**src/rtl/sd_pulse_pacer.sv**
```systemverilog
// sd_pulse_pacer
//   Source-side event pacer for a pulse synchronizer. Single-cycle event
//   pulses arriving at any rate, including back-to-back, are queued in a
//   saturating pending counter. They are re-emitted as single-cycle pulses
//   whose rising edges are at least min_gap cycles apart.
//
//   Parameters
//     min_gap   : minimum cycles between pulse_out rising edges (2..256)
//     cnt_width : pending counter width; holds up to 2^cnt_width-1 events
//
//   Ports
//     clk       : block clock
//     reset_n   : synchronous active-low reset
//     pulse_in  : event strobe, one event per high cycle
//     flush     : discard all queued events
//     clr_ovf   : clear the sticky overflow flag
//     pulse_out : registered paced event pulse
//     pending   : registered count of queued, not-yet-emitted events
//     busy      : events queued or spacing gap in progress
//     overflow  : sticky, set when an event is dropped at saturation
//
//   state | meaning
//   IDLE  | free to emit; emits when an event is queued or arriving
//   GAP   | enforcing spacing after an emit; lasts min_gap-1 cycles

module sd_pulse_pacer #(
   parameter int min_gap   = 4,
   parameter int cnt_width = 4
) (
   input  logic                 clk,
   input  logic                 reset_n,
   input  logic                 pulse_in,
   input  logic                 flush,
   input  logic                 clr_ovf,
   output logic                 pulse_out,
   output logic [cnt_width-1:0] pending,
   output logic                 busy,
   output logic                 overflow
);

   localparam int gap_w = (min_gap > 2) ? $clog2(min_gap - 1) : 1;
   localparam logic [gap_w-1:0]     gap_load = gap_w'(min_gap - 2);
   localparam logic [cnt_width-1:0] pend_max = '1;

   typedef enum logic {
      IDLE = 1'b0,
      GAP  = 1'b1
   } state_t;

   state_t               state_q, state_d;
   logic [gap_w-1:0]     gap_cnt_q, gap_cnt_d;
   logic                 pulse_out_q, pulse_out_d;
   logic [cnt_width-1:0] pending_q, pending_d;
   logic                 overflow_q, overflow_d;
   logic                 emit;
   logic                 drop;

   always_ff @(posedge clk) begin
      if (!reset_n) begin
         state_q     <= IDLE;
         gap_cnt_q   <= '0;
         pulse_out_q <= 1'b0;
         pending_q   <= '0;
         overflow_q  <= 1'b0;
      end else begin
         state_q     <= state_d;
         gap_cnt_q   <= gap_cnt_d;
         pulse_out_q <= pulse_out_d;
         pending_q   <= pending_d;
         overflow_q  <= overflow_d;
      end
   end

   always_comb begin
      state_d     = state_q;
      gap_cnt_d   = gap_cnt_q;
      pulse_out_d = 1'b0;
      pending_d   = pending_q;
      overflow_d  = overflow_q;

      emit = (state_q == IDLE) && ((pending_q != '0) || pulse_in);
      drop = pulse_in && !emit && (pending_q == pend_max);

      case (state_q)
         IDLE: begin
            if (emit) begin
               state_d     = GAP;
               gap_cnt_d   = gap_load;
               pulse_out_d = 1'b1;
            end
         end
         GAP: begin
            if (gap_cnt_q == '0) begin
               state_d = IDLE;
            end else begin
               gap_cnt_d = gap_cnt_q - gap_w'(1);
            end
         end
         default: begin
            state_d = IDLE;
         end
      endcase

      // An emit with nothing queued consumes the arriving pulse directly;
      // an emit with a pulse arriving swaps one queued event for the new one.
      if (flush) begin
         pending_d = '0;
      end else if (emit) begin
         if ((pending_q != '0) && !pulse_in) begin
            pending_d = pending_q - cnt_width'(1);
         end
      end else if (pulse_in && (pending_q != pend_max)) begin
         pending_d = pending_q + cnt_width'(1);
      end

      // A drop in the same cycle as a clear leaves the flag set.
      if (drop) begin
         overflow_d = 1'b1;
      end else if (clr_ovf) begin
         overflow_d = 1'b0;
      end
   end

   assign pulse_out = pulse_out_q;
   assign pending   = pending_q;
   assign overflow  = overflow_q;
   assign busy      = (pending_q != '0) || (state_q == GAP);

endmodule

```
**config.mk**
```make
export PLATFORM = ihp-sg13g2
export DESIGN_NAME = sd_pulse_pacer
export DESIGN_NICKNAME = d
export VERILOG_FILES = /design/src/rtl/sd_pulse_pacer.sv
export SDC_FILE = /design/constraint.sdc
export NUM_CORES = 1
export LEC_CHECK = 0
export BUFFER_PORTS_ARGS = -buffer_cell sg13g2_buf_2
export CORE_AREA = 20 20 83 86
export CTS_CLUSTER_SIZE = 5
export DETAILED_ROUTE_END_ITERATION = 8
export DIE_AREA = 0 0 103 106
export PLACE_DENSITY = 0.44
export SYNTH_ARGS = -nofsm -noshare
export SYNTH_HDL_FRONTEND = slang
export SYNTH_SLANG_ARGS = --single-unit
```
**constraint.sdc**
```tcl
create_clock -name clk -period 1.05 [get_ports clk]
set_input_delay 0.1575 -clock clk [delete_from_list [all_inputs] [get_ports clk]]
set_output_delay 0.1575 -clock clk [all_outputs]
set_load 0.005 [all_outputs]
```
==> results of run 1 <==
-- cell usage in the layout (no fill, tap or decap), types with 2 or more instances in the layout --
master    instances
nand4_1           3
nand2b_1          4
and2_1            3
a22oi_1           5
or2_1             2
buf_2            14
dfrbpq_1          8
nor2_1            7
buf_1             8
nor3_1            2
or4_1             2
nand2_1           4
nand3_1           3
tiehi             9
inv_1             3
o21ai_1           5
-- final cells by class --
| cell class | count | area [um^2] |
|---|---|---|
| flip-flops and latches | 9 | 442.7 |
| repair buffers | 19 | 157.9 |
| multi-input cells | 46 | 442.7 |
| clock buffers | 3 | 27.22 |
| fillers | 269 | 2622 |
| clock inverters | 1 | 5.443 |
| tie cells | 9 | 65.32 |
| inverters | 2 | 10.89 |
-- per-stage QoR --
| step | setup WS [ps] | hold WS, ps | std cells | total power (W) |
|---|---|---|---|---|
| 2_1_floorplan | 156.2 | 244.0 | 68 | 0.0005573 |
| 3_3_place_gp | 122.9 | 315.4 | 83 | 0.0005870 |
| 3_5_place_dp | 141.8 | 313.0 | 83 | 0.0005859 |
| 4_1_cts | 1.510 | 163.5 | 87 | 0.0007302 |
| 5_1_grt | 19.80 | 161.0 | 89 | 0.0007605 |
| 6_report | 79.56 | 173.2 | 89 | 0.0007212 |
-- worst max-delay path by stage --
stage	depth (start not counted)	slack [ps]	to	from
finish	3	80	busy	pending[1]
global route	3	20	busy	pending[3]
CTS	3	2	busy	pending[1]
detailed placement	4	140	pending[0]	pending[1]
global placement	4	120	pending[0]	pending[1]
floorplan	5	160	pending[0]	pending[0]
-- Yosys cell counts (all sizes together) --
cell type | count | area (um^2)
a21oi | 1 | 9.072
a22oi | 5 | 54.24
and2 | 3 | 27.22
buf | 2 | 32.66
dfrbpq | 9 | 440.9
inv | 2 | 10.89
nand2 | 4 | 29.03
nand2b | 4 | 36.29
nand3 | 3 | 27.22
nand3b | 1 | 12.70
nand4 | 3 | 32.66
nor2 | 7 | 50.80
nor2b | 1 | 9.072
nor3 | 3 | 34.47
o21ai | 5 | 45.36
or2 | 2 | 18.14
or3 | 1 | 12.70
or4 | 2 | 29.03
tiehi | 1 | 7.258
xor2 | 1 | 14.52
-- layer usage --
| layer | GRT usage [%] | routed length, um | up-vias | part of all wire [%] |
|---|---|---|---|---|
| Metal5 | 0 | 0 | - | 0 |
| Metal4 | 0 | 16 | 0 | 0.89 |
| Metal3 | 4.016 | 757 | 6 | 42 |
| Metal2 | 6.805 | 1018 | 213 | 57 |
| Metal1 | - | - | 267 | - |
-- where the power goes --
group	switching (W)	internal, W
sequential	0.00000798	0.000482
clock	0.0000804	0.0000598
combinational	0.0000490	0.0000416
total	0.000137	0.000584
-- repair_timing --
| action | 4_1_cts | 5_1_grt |
|---|---|---|
| endpoints found under the setup margin | 0 | 1 |
| setup buffers | 0 | 2 |
| hold endpoints to repair | 0 | 0 |
| resized for setup | 0 | 1 |
-- kinds of logic (layout without fill, tap and decap cells) --
group | Yosys count | count (layout) | synth area share, %
XOR/XNOR | 1 | 1 | 1.554
buffers and inverters | 4 | 25 | 4.661
other | 1 | 9 | 0.7769
AO/OA/AOI/OAI | 11 | 11 | 11.63
flip-flops | 9 | 9 | 47.19
AND/OR/NAND/NOR | 34 | 34 | 34.18
-- state kept, by name, indices dropped and copies added, names as in the netlist --
name	cells
state_q	1
pending	4
pulse_out	1
gap_cnt_q	2
overflow	1
-- worst max-delay path: stages, from the launching register on --
cell	delay [ps]
dfrbpq_2	220
or4_1	240
or2_1	120
buf_2	80
==> results.py, run 1 <==
metrics = {
    "status": {
        "status": "finished, final reports clean",
    },
    "routing": {
        "wl_per_cell_um": 20.13,
        "postRouteAntennaNets": 0,
        "drc": 0,
        "drtIter0Drc": 44,
        "drt-total-wl_mm": 1.792,
        "viasPerCell": 5.461,
        "via_count": 486,
        "drt_pass1_iterations": 3,
    },
    "critical_path": {
        "cp_max_fo": 8,
        "reg2reg_slack_ps": 110,
        "path_class": "flip-flop to output pin",
        "crit_arrival_ps": 810,
        "r2r-end": "pending[0]",
        "r2r_cells": 5,
        "r2r-start": "pending[1]",
        "cp-start-kind": "flip-flop",
        "required_ps": 890,
        "end_kind": "output pin",
    },
    "timing": {
        "period_minus_slack_ps": 970.4,
        "tns_ps": 0,
        "fmax_mhz": 1030,
        "min_period_over_period_pct": 92.42,
        "setup_viol": 0,
        "rsz0062_at_grt": "no",
        "finClkSkew_ps": 4.014,
        "slew_headroom_pct": 92.95,
        "drv_fanout": 0,
        "hold_viol": 0,
        "worst_pin_slew_ps": 176.7,
        "slew_violations": 0,
    },
    "grt": {
        "grt_pass1_wl_mm": 3.038,
        "grt_max_degree": 9,
        "grt_usage_pct": 2.601,
        "antenna_found_initial": 0,
        "grt_pass1_vias": 524,
        "grt_overflow": 0,
    },
    "power_and_ir_drop": {
        "vdd_drop_max_mv": 2.574,
        "p_per_area_nw_per_um2": 625.9,
        "cellLeakagePower_nw": 166.0,
    },
    "placed_design": {
        "place_area_um2": 1103,
        "dp_hpwl_mm": 1.414,
        "portBuffers": 11,
        "place_congestion": 0.4837,
    },
    "final_layout": {
        "drive_gt1_share_pct": 17.98,
        "final_cell_area_um2": 1152,
        "diodes": 0,
        "fin_util_pct": 30.53,
        "nets": 95,
        "area_growth_pct": 23.30,
    },
    "hold_path": {
        "hp-start": "reset_n",
        "hold_depth": 2,
        "min_to": "gap_cnt_q[1]",
        "worstHoldPathType": "input pin to flip-flop",
    },
    "cts": {
        "postCtsHoldBufs": 0,
        "cts_root_buffer": "buf_2",
        "clock-sinks": 9,
        "htreeDepth": 1,
        "cts.path.max_buffers": 2,
        "cts_tree": "built",
        "clkTransAtPathRegs_ps": 60,
        "clk_latency_ps": 160,
        "numCtsBuffers": 3,
    },
    "floorplan": {
        "tap_cells": 0,
        "initial_core_util_pct": 24.76,
        "die-area_um2": 10920,
        "die-width_um": 103,
        "fp-row-count": 16,
        "coreArea_um2": 3774,
        "ioPinCount": 12,
        "dieHeight_um": 106,
    },
    "synth": {
        "syn_area_per_cell_um2": 15.57,
        "syn-cell-area_um2": 934.4,
        "ys_seq_area_share_pct": 47.19,
        "yosys_register_bits": 9,
        "synth.distinct_cells": 22,
        "yosysWarnings": 1,
        "synth_cells": 60,
    },
    "flow_run": {
        "maxCapViolations": 0,
    },
}
No activity file was read; power rests on OpenSTA's default activity.
==> inputs of run 2 (changes only) <==
Settings changed: ABC_AREA set to 1, PLACE_DENSITY 0.44 to 0.45.
==> run 2 against run 1 <==
  * Clock skew rose by 4.0 ps
  * Critical path depth is 3 higher
  * Count of clock-buffer cells in the layout did not move
  * Area after synthesis grew 4.1%
  * Maximum frequency is 2.4% lower
  * Final area increased by 6.6%
  * Utilization up 2.0 points
  * Global-route usage shrank 0.25 points
  * Sequential share of layout area down 1.9 points
  * Non-clock buffer count up 2
  * Synthesized cell count grew 8.3%
  * Critical endpoint is now pending[2]
  * Largest cell class is now multi-input gates
==> results.py, run 2 <==
metrics = {
    "status": {
        "status": "finished, final reports clean",
    },
    "final_layout": {
        "fin_util_pct": 32.55,
        "mostFrequentLayoutCells": "buf_2 (14), buf_1 (10), tiehi (9)",
        "largest_reg_flops": 4,
        "area_growth_pct": 26.31,
        "drive_gt1_share_pct": 34.02,
        "register_area_um2": 448.2,
        "diodes": 0,
        "nets": 103,
        "fillers": 262,
        "final_common_cell": "buf_2",
        "multi_input_area_um2": 462.7,
    },
    "grt": {
        "grt_pass1_vias": 465,
        "antenna_found_initial": 0,
        "grt_pass1_wl_mm": 2.664,
        "grt_max_degree": 8,
        "grt_usage_pct": 2.350,
        "grt_overflow": 0,
    },
    "synth": {
        "ys_seq_area_share_pct": 45.34,
        "synth.area.top_cells": "dfrbpq_1 (45%), nand2_2 (9.0%), a21oi_1 (5.6%)",
        "syn_area_per_cell_um2": 14.96,
        "yosysTopAreaCellShare_pct": 45.34,
        "synth.cells.most_frequent": "dfrbpq_1 (9), nand2_2 (8), a21oi_1 (6), inv_1 (6), o21ai_1 (6)",
        "syn-cell-area_um2": 972.5,
        "yosysTopAreaCell": "dfrbpq_1",
        "synth.distinct_cells": 19,
        "synth_cells": 65,
        "synth_most_common_cell": "dfrbpq_1",
        "yosysWarnings": 1,
        "yosys_register_bits": 9,
        "synth-main-ff-cell": "dfrbpq_1",
    },
    "timing": {
        "slew_violations": 0,
        "hold_viol": 0,
        "min_period_over_period_pct": 94.65,
        "tns_ps": 0,
        "drv_fanout": 0,
        "finClkSkew_ps": 7.999,
        "worst_pin_slew_ps": 252.8,
        "setup_viol": 0,
        "period_minus_slack_ps": 993.8,
        "setup_slack_ps": 56.17,
        "fmax_mhz": 1006,
        "slew_headroom_pct": 89.92,
    },
    "critical_path": {
        "cp_max_fo": 6,
        "end_kind": "flip-flop",
        "reg2reg_slack_ps": 60,
        "required_ps": 1100,
        "cp-start-kind": "flip-flop",
        "path_class": "flip-flop to flip-flop",
        "r2r-start": "pending[0]",
        "r2r-end": "pending[2]",
        "r2r_cells": 6,
        "crit_arrival_ps": 1040,
    },
    "cts": {
        "cts_root_buffer": "buf_2",
        "numCtsBuffers": 3,
        "clk_latency_ps": 170,
        "cts.path.max_buffers": 2,
        "cts_tree": "built",
        "htreeDepth": 1,
        "clkTransAtPathRegs_ps": 60,
        "clock-sinks": 9,
    },
    "power_and_ir_drop": {
        "vdd_drop_max_mv": 3.702,
        "cellLeakagePower_nw": 162.8,
        "p_per_area_nw_per_um2": 735.0,
    },
    "floorplan": {
        "ioPinCount": 12,
        "coreArea_um2": 3774,
        "initial_core_util_pct": 25.77,
        "die-area_um2": 10920,
        "die-width_um": 103,
        "tap_cells": 0,
        "fp-row-count": 16,
        "dieHeight_um": 106,
    },
    "hold_path": {
        "hp-start": "pulse_in",
        "worstHoldPathType": "input pin to flip-flop",
        "hold_depth": 3,
        "min_to": "overflow",
    },
    "routing": {
        "drtIter0Drc": 19,
        "postRouteAntennaNets": 0,
        "wl_per_cell_um": 17.75,
        "drt-total-wl_mm": 1.722,
        "drt_pass1_iterations": 4,
        "drc": 0,
        "via_count": 454,
        "viasPerCell": 4.680,
    },
    "placed_design": {
        "dp_hpwl_mm": 1.325,
        "portBuffers": 11,
        "detailedPlace.worstSlack_ps": 54.83,
        "place_congestion": 0.4595,
    },
    "flow_run": {
        "maxCapViolations": 0,
    },
}
run 2: repair_timing:
item | CTS | global route
setup buffers | 0 | 4
hold buffers | 0 | 0
gates resized for setup | 0 | 4
setup endpoints to repair | 0 | 4
run 2: power by group:
group / internal [W] / switching, W
clock network: 0.0000598 / 0.0000819
registers: 0.000511 / 0.0000144
logic: 0.0000979 / 0.000138
run 2: how the worst max path moves through the flow:
| stage | startpoint | end | slack [ps] |
|---|---|---|---|
| finish | pending[0] | pending[2] | 60 |
| global route | pending[0] | pending[3] | -5 |
| CTS | pending[2] | pending[2] | 20 |
| detailed placement | pending[2] | pending[2] | 50 |
| global placement | pending[3] | pending[3] | 50 |
| floorplan | pending[0] | pending[3] | 100 |
run 2: layout make-up:
cell class	count	area share, %
tie cells	9	5.318
repair buffers	21	14.03
multi-input cells	46	37.67
clock inverters	1	0.4431
flip-flops and latches	9	36.48
clock buffers	3	2.216
inverters	8	3.840
run 2: metrics by stage:
step,cell area (um^2),power [W],instances,hold slack [ps]
floorplan,1031,0.0006924,73,271.4
global placement,1159,0.0007576,89,295.5
detailed placement,1159,0.0007556,89,297.7
CTS,1192,0.0008957,93,182.3
global route,1228,0.0009571,97,178.1
finish,1228,0.0009028,97,186.6
run 2: kinds of logic (layout without fill, tap and decap cells):
family	after synthesis	after routing	share of synthesized area (%)
other cells	1	9	0.7463
flops	9	9	45.34
xor+xnor	3	3	4.478
compound gates	15	15	15.30
buf+inv	9	33	6.344
simple gates	28	28	27.80
run 2: critical path, cell delays in order (launching register included):
cell and delay, ps:
dfrbpq_2 210, inv_1 60, nor4_2 160, nand2b_1 100, a22oi_1 150, buf_1 130, a21oi_1 60
run 2: per-layer routing:
metal / GRT usage [%] / routed length, um / vias up / share of wire, %
Metal2: 7.172 / 1093 / 177 / 63
Metal1: - / - / 273 / -
Metal3: 2.897 / 611 / 4 / 35
Metal5: 0 / 0 / - / 0
Metal4: 0 / 17 / 0 / 0.99
==> inputs of run 3 (changes only) <==
Settings changed: ABC_AREA 1 to unset, PLACE_DENSITY 0.45 to 0.44, SETUP_SLACK_MARGIN set to 0.3.
==> run 3 against run 2 <==
  * Final area is 7.7% higher
  * Flip-flop and latch count stayed put
  * Maximum frequency is 5.0% higher
  * Combinational power is 57% lower
  * Via count is 8.1% higher
  * First-iteration DRC count is 11% higher
  * Wire length is 9.5% higher
  * Non-clock buffer count is 4 higher
  * Critical path type is now flip-flop to output pin
  * Largest cell class unchanged
  * Largest power group unchanged
==> results.py, run 3 (synthesized netlist as in run 1, its figures left out) <==
metrics = {
    "final_layout": {
        "nets": 101,
        "largest_reg_flops": 4,
        "drive_gt1_share_pct": 34.74,
        "diodes": 0,
        "area_growth_pct": 41.55,
        "mostFrequentLayoutCells": "buf_2 (18), tiehi (9)",
        "final_cell_area_um2": 1323,
        "final_common_cell": "buf_2",
    },
    "routing": {
        "postRouteAntennaNets": 0,
        "drc": 0,
        "wl_metal2_um": 952,
        "wl_per_cell_um": 19.84,
        "drt-total-wl_mm": 1.885,
        "drtIter0Drc": 21,
        "viasPerCell": 5.168,
        "via_count": 491,
        "routed.top_layer": "Metal4",
        "drt_pass1_iterations": 2,
        "wl_metal4_um": 24,
        "metal3_length_um": 908,
    },
    "critical_path": {
        "path_class": "flip-flop to output pin",
        "crit_start": "pending[3]",
        "cp_max_fo": 3,
        "cp-start-kind": "flip-flop",
        "reg2reg_slack_ps": 130,
        "crit_arrival_ps": 790,
        "end_kind": "output pin",
        "r2r-start": "pending[3]",
        "required_ps": 890,
    },
    "timing": {
        "whs_ps": 176.7,
        "min_period_over_period_pct": 90.13,
        "slew_headroom_pct": 92.31,
        "slew_violations": 0,
        "tns_ps": 0,
        "period_minus_slack_ps": 946.3,
        "setup_viol": 0,
        "rsz0062_at_grt": "yes",
        "fmax_mhz": 1057,
        "finClkSkew_ps": 0.2725,
        "drv_fanout": 0,
        "hold_viol": 0,
        "worst_pin_slew_ps": 192.9,
    },
    "placed_design": {
        "place_area_um2": 1100,
        "portBuffers": 11,
        "place_congestion": 0.4904,
        "dp_hpwl_mm": 1.426,
    },
    "grt": {
        "grt_max_degree": 8,
        "grt_overflow": 0,
        "grt_pass1_vias": 490,
        "antenna_found_initial": 0,
        "grt_pass1_wl_mm": 2.908,
        "grt_usage_pct": 2.524,
    },
    "cts": {
        "cts_tree": "built",
        "numCtsBuffers": 3,
        "cts_root_buffer": "buf_2",
        "clkTransAtPathRegs_ps": 60,
        "cts.path.max_buffers": 2,
        "clk_latency_ps": 160,
        "clock-sinks": 9,
        "htreeDepth": 1,
    },
    "floorplan": {
        "die-width_um": 103,
        "initial_core_util_pct": 24.76,
        "coreArea_um2": 3774,
        "tap_cells": 0,
        "die-area_um2": 10920,
        "fp-row-count": 16,
        "dieHeight_um": 106,
        "ioPinCount": 12,
    },
    "power_and_ir_drop": {
        "p_per_area_nw_per_um2": 556.1,
        "cellLeakagePower_nw": 160.2,
        "vdd_drop_max_mv": 3.106,
    },
    "flow_run": {
        "maxCapViolations": 0,
    },
    "status": {
        "status": "finished, final reports clean",
    },
    "hold_path": {
        "worstHoldPathType": "input pin to flip-flop",
        "hp-start": "reset_n",
    },
}
-- run 3: cell type report --
type	count	area [um^2]
clock buffers	3	27.22
clock inverters	1	5.443
fillers	254	2451
inverters	2	10.89
multi-input cells	46	460.9
flip-flops and latches	9	450.0
tie cells	9	65.32
repair buffers	25	303.0
-- run 3: path summary, 6_finish.rpt --
| kind | endpoint | depth (start not counted) |
|---|---|---|
| hold reg to reg | gap_cnt_q[0] | 2 |
| hold / removal | overflow | 2 |
| setup / recovery | busy | 3 |
| setup reg to reg | pending[2] | 7 |
-- run 3: repair_timing --
action | 4_1_cts | 5_1_grt
hold buffers | 0 | 0
pin swaps | 5 | 9
endpoints found under the hold margin | 0 | 0
setup buffers | 6 | 3
resized for setup | 5 | 15
endpoints found under the setup margin | 12 | 13
-- run 3: where the power goes --
group          internal, W  switching, W
combinational    0.0000498     0.0000522
clock            0.0000598     0.0000803
sequential        0.000485    0.00000874
total             0.000594      0.000141
-- run 3: critical path, cell delays in order (launching register included) --
cell	delay [ps]
dfrbpq_2	200
or4_1	240
or2_1	120
buf_2	70
-- run 3: metal layers --
layer	up-vias	global-route usage [%]
Metal1	282	-
Metal2	207	6.391
Metal3	2	4.049
Metal4	0	0
Metal5	-	0
-- run 3: metrics by stage --
stage	setup slack (ps)	power, W	utilization, %	instances
CTS	87.64	0.0007318	31.49	92
finish	103.7	0.0007356	35.05	95
global placement	91.69	0.0005864	29.13	82
global route	50.02	0.0007725	35.05	95
floorplan	187.5	0.0005652	-	68
detailed placement	123.9	0.0005853	29.13	82
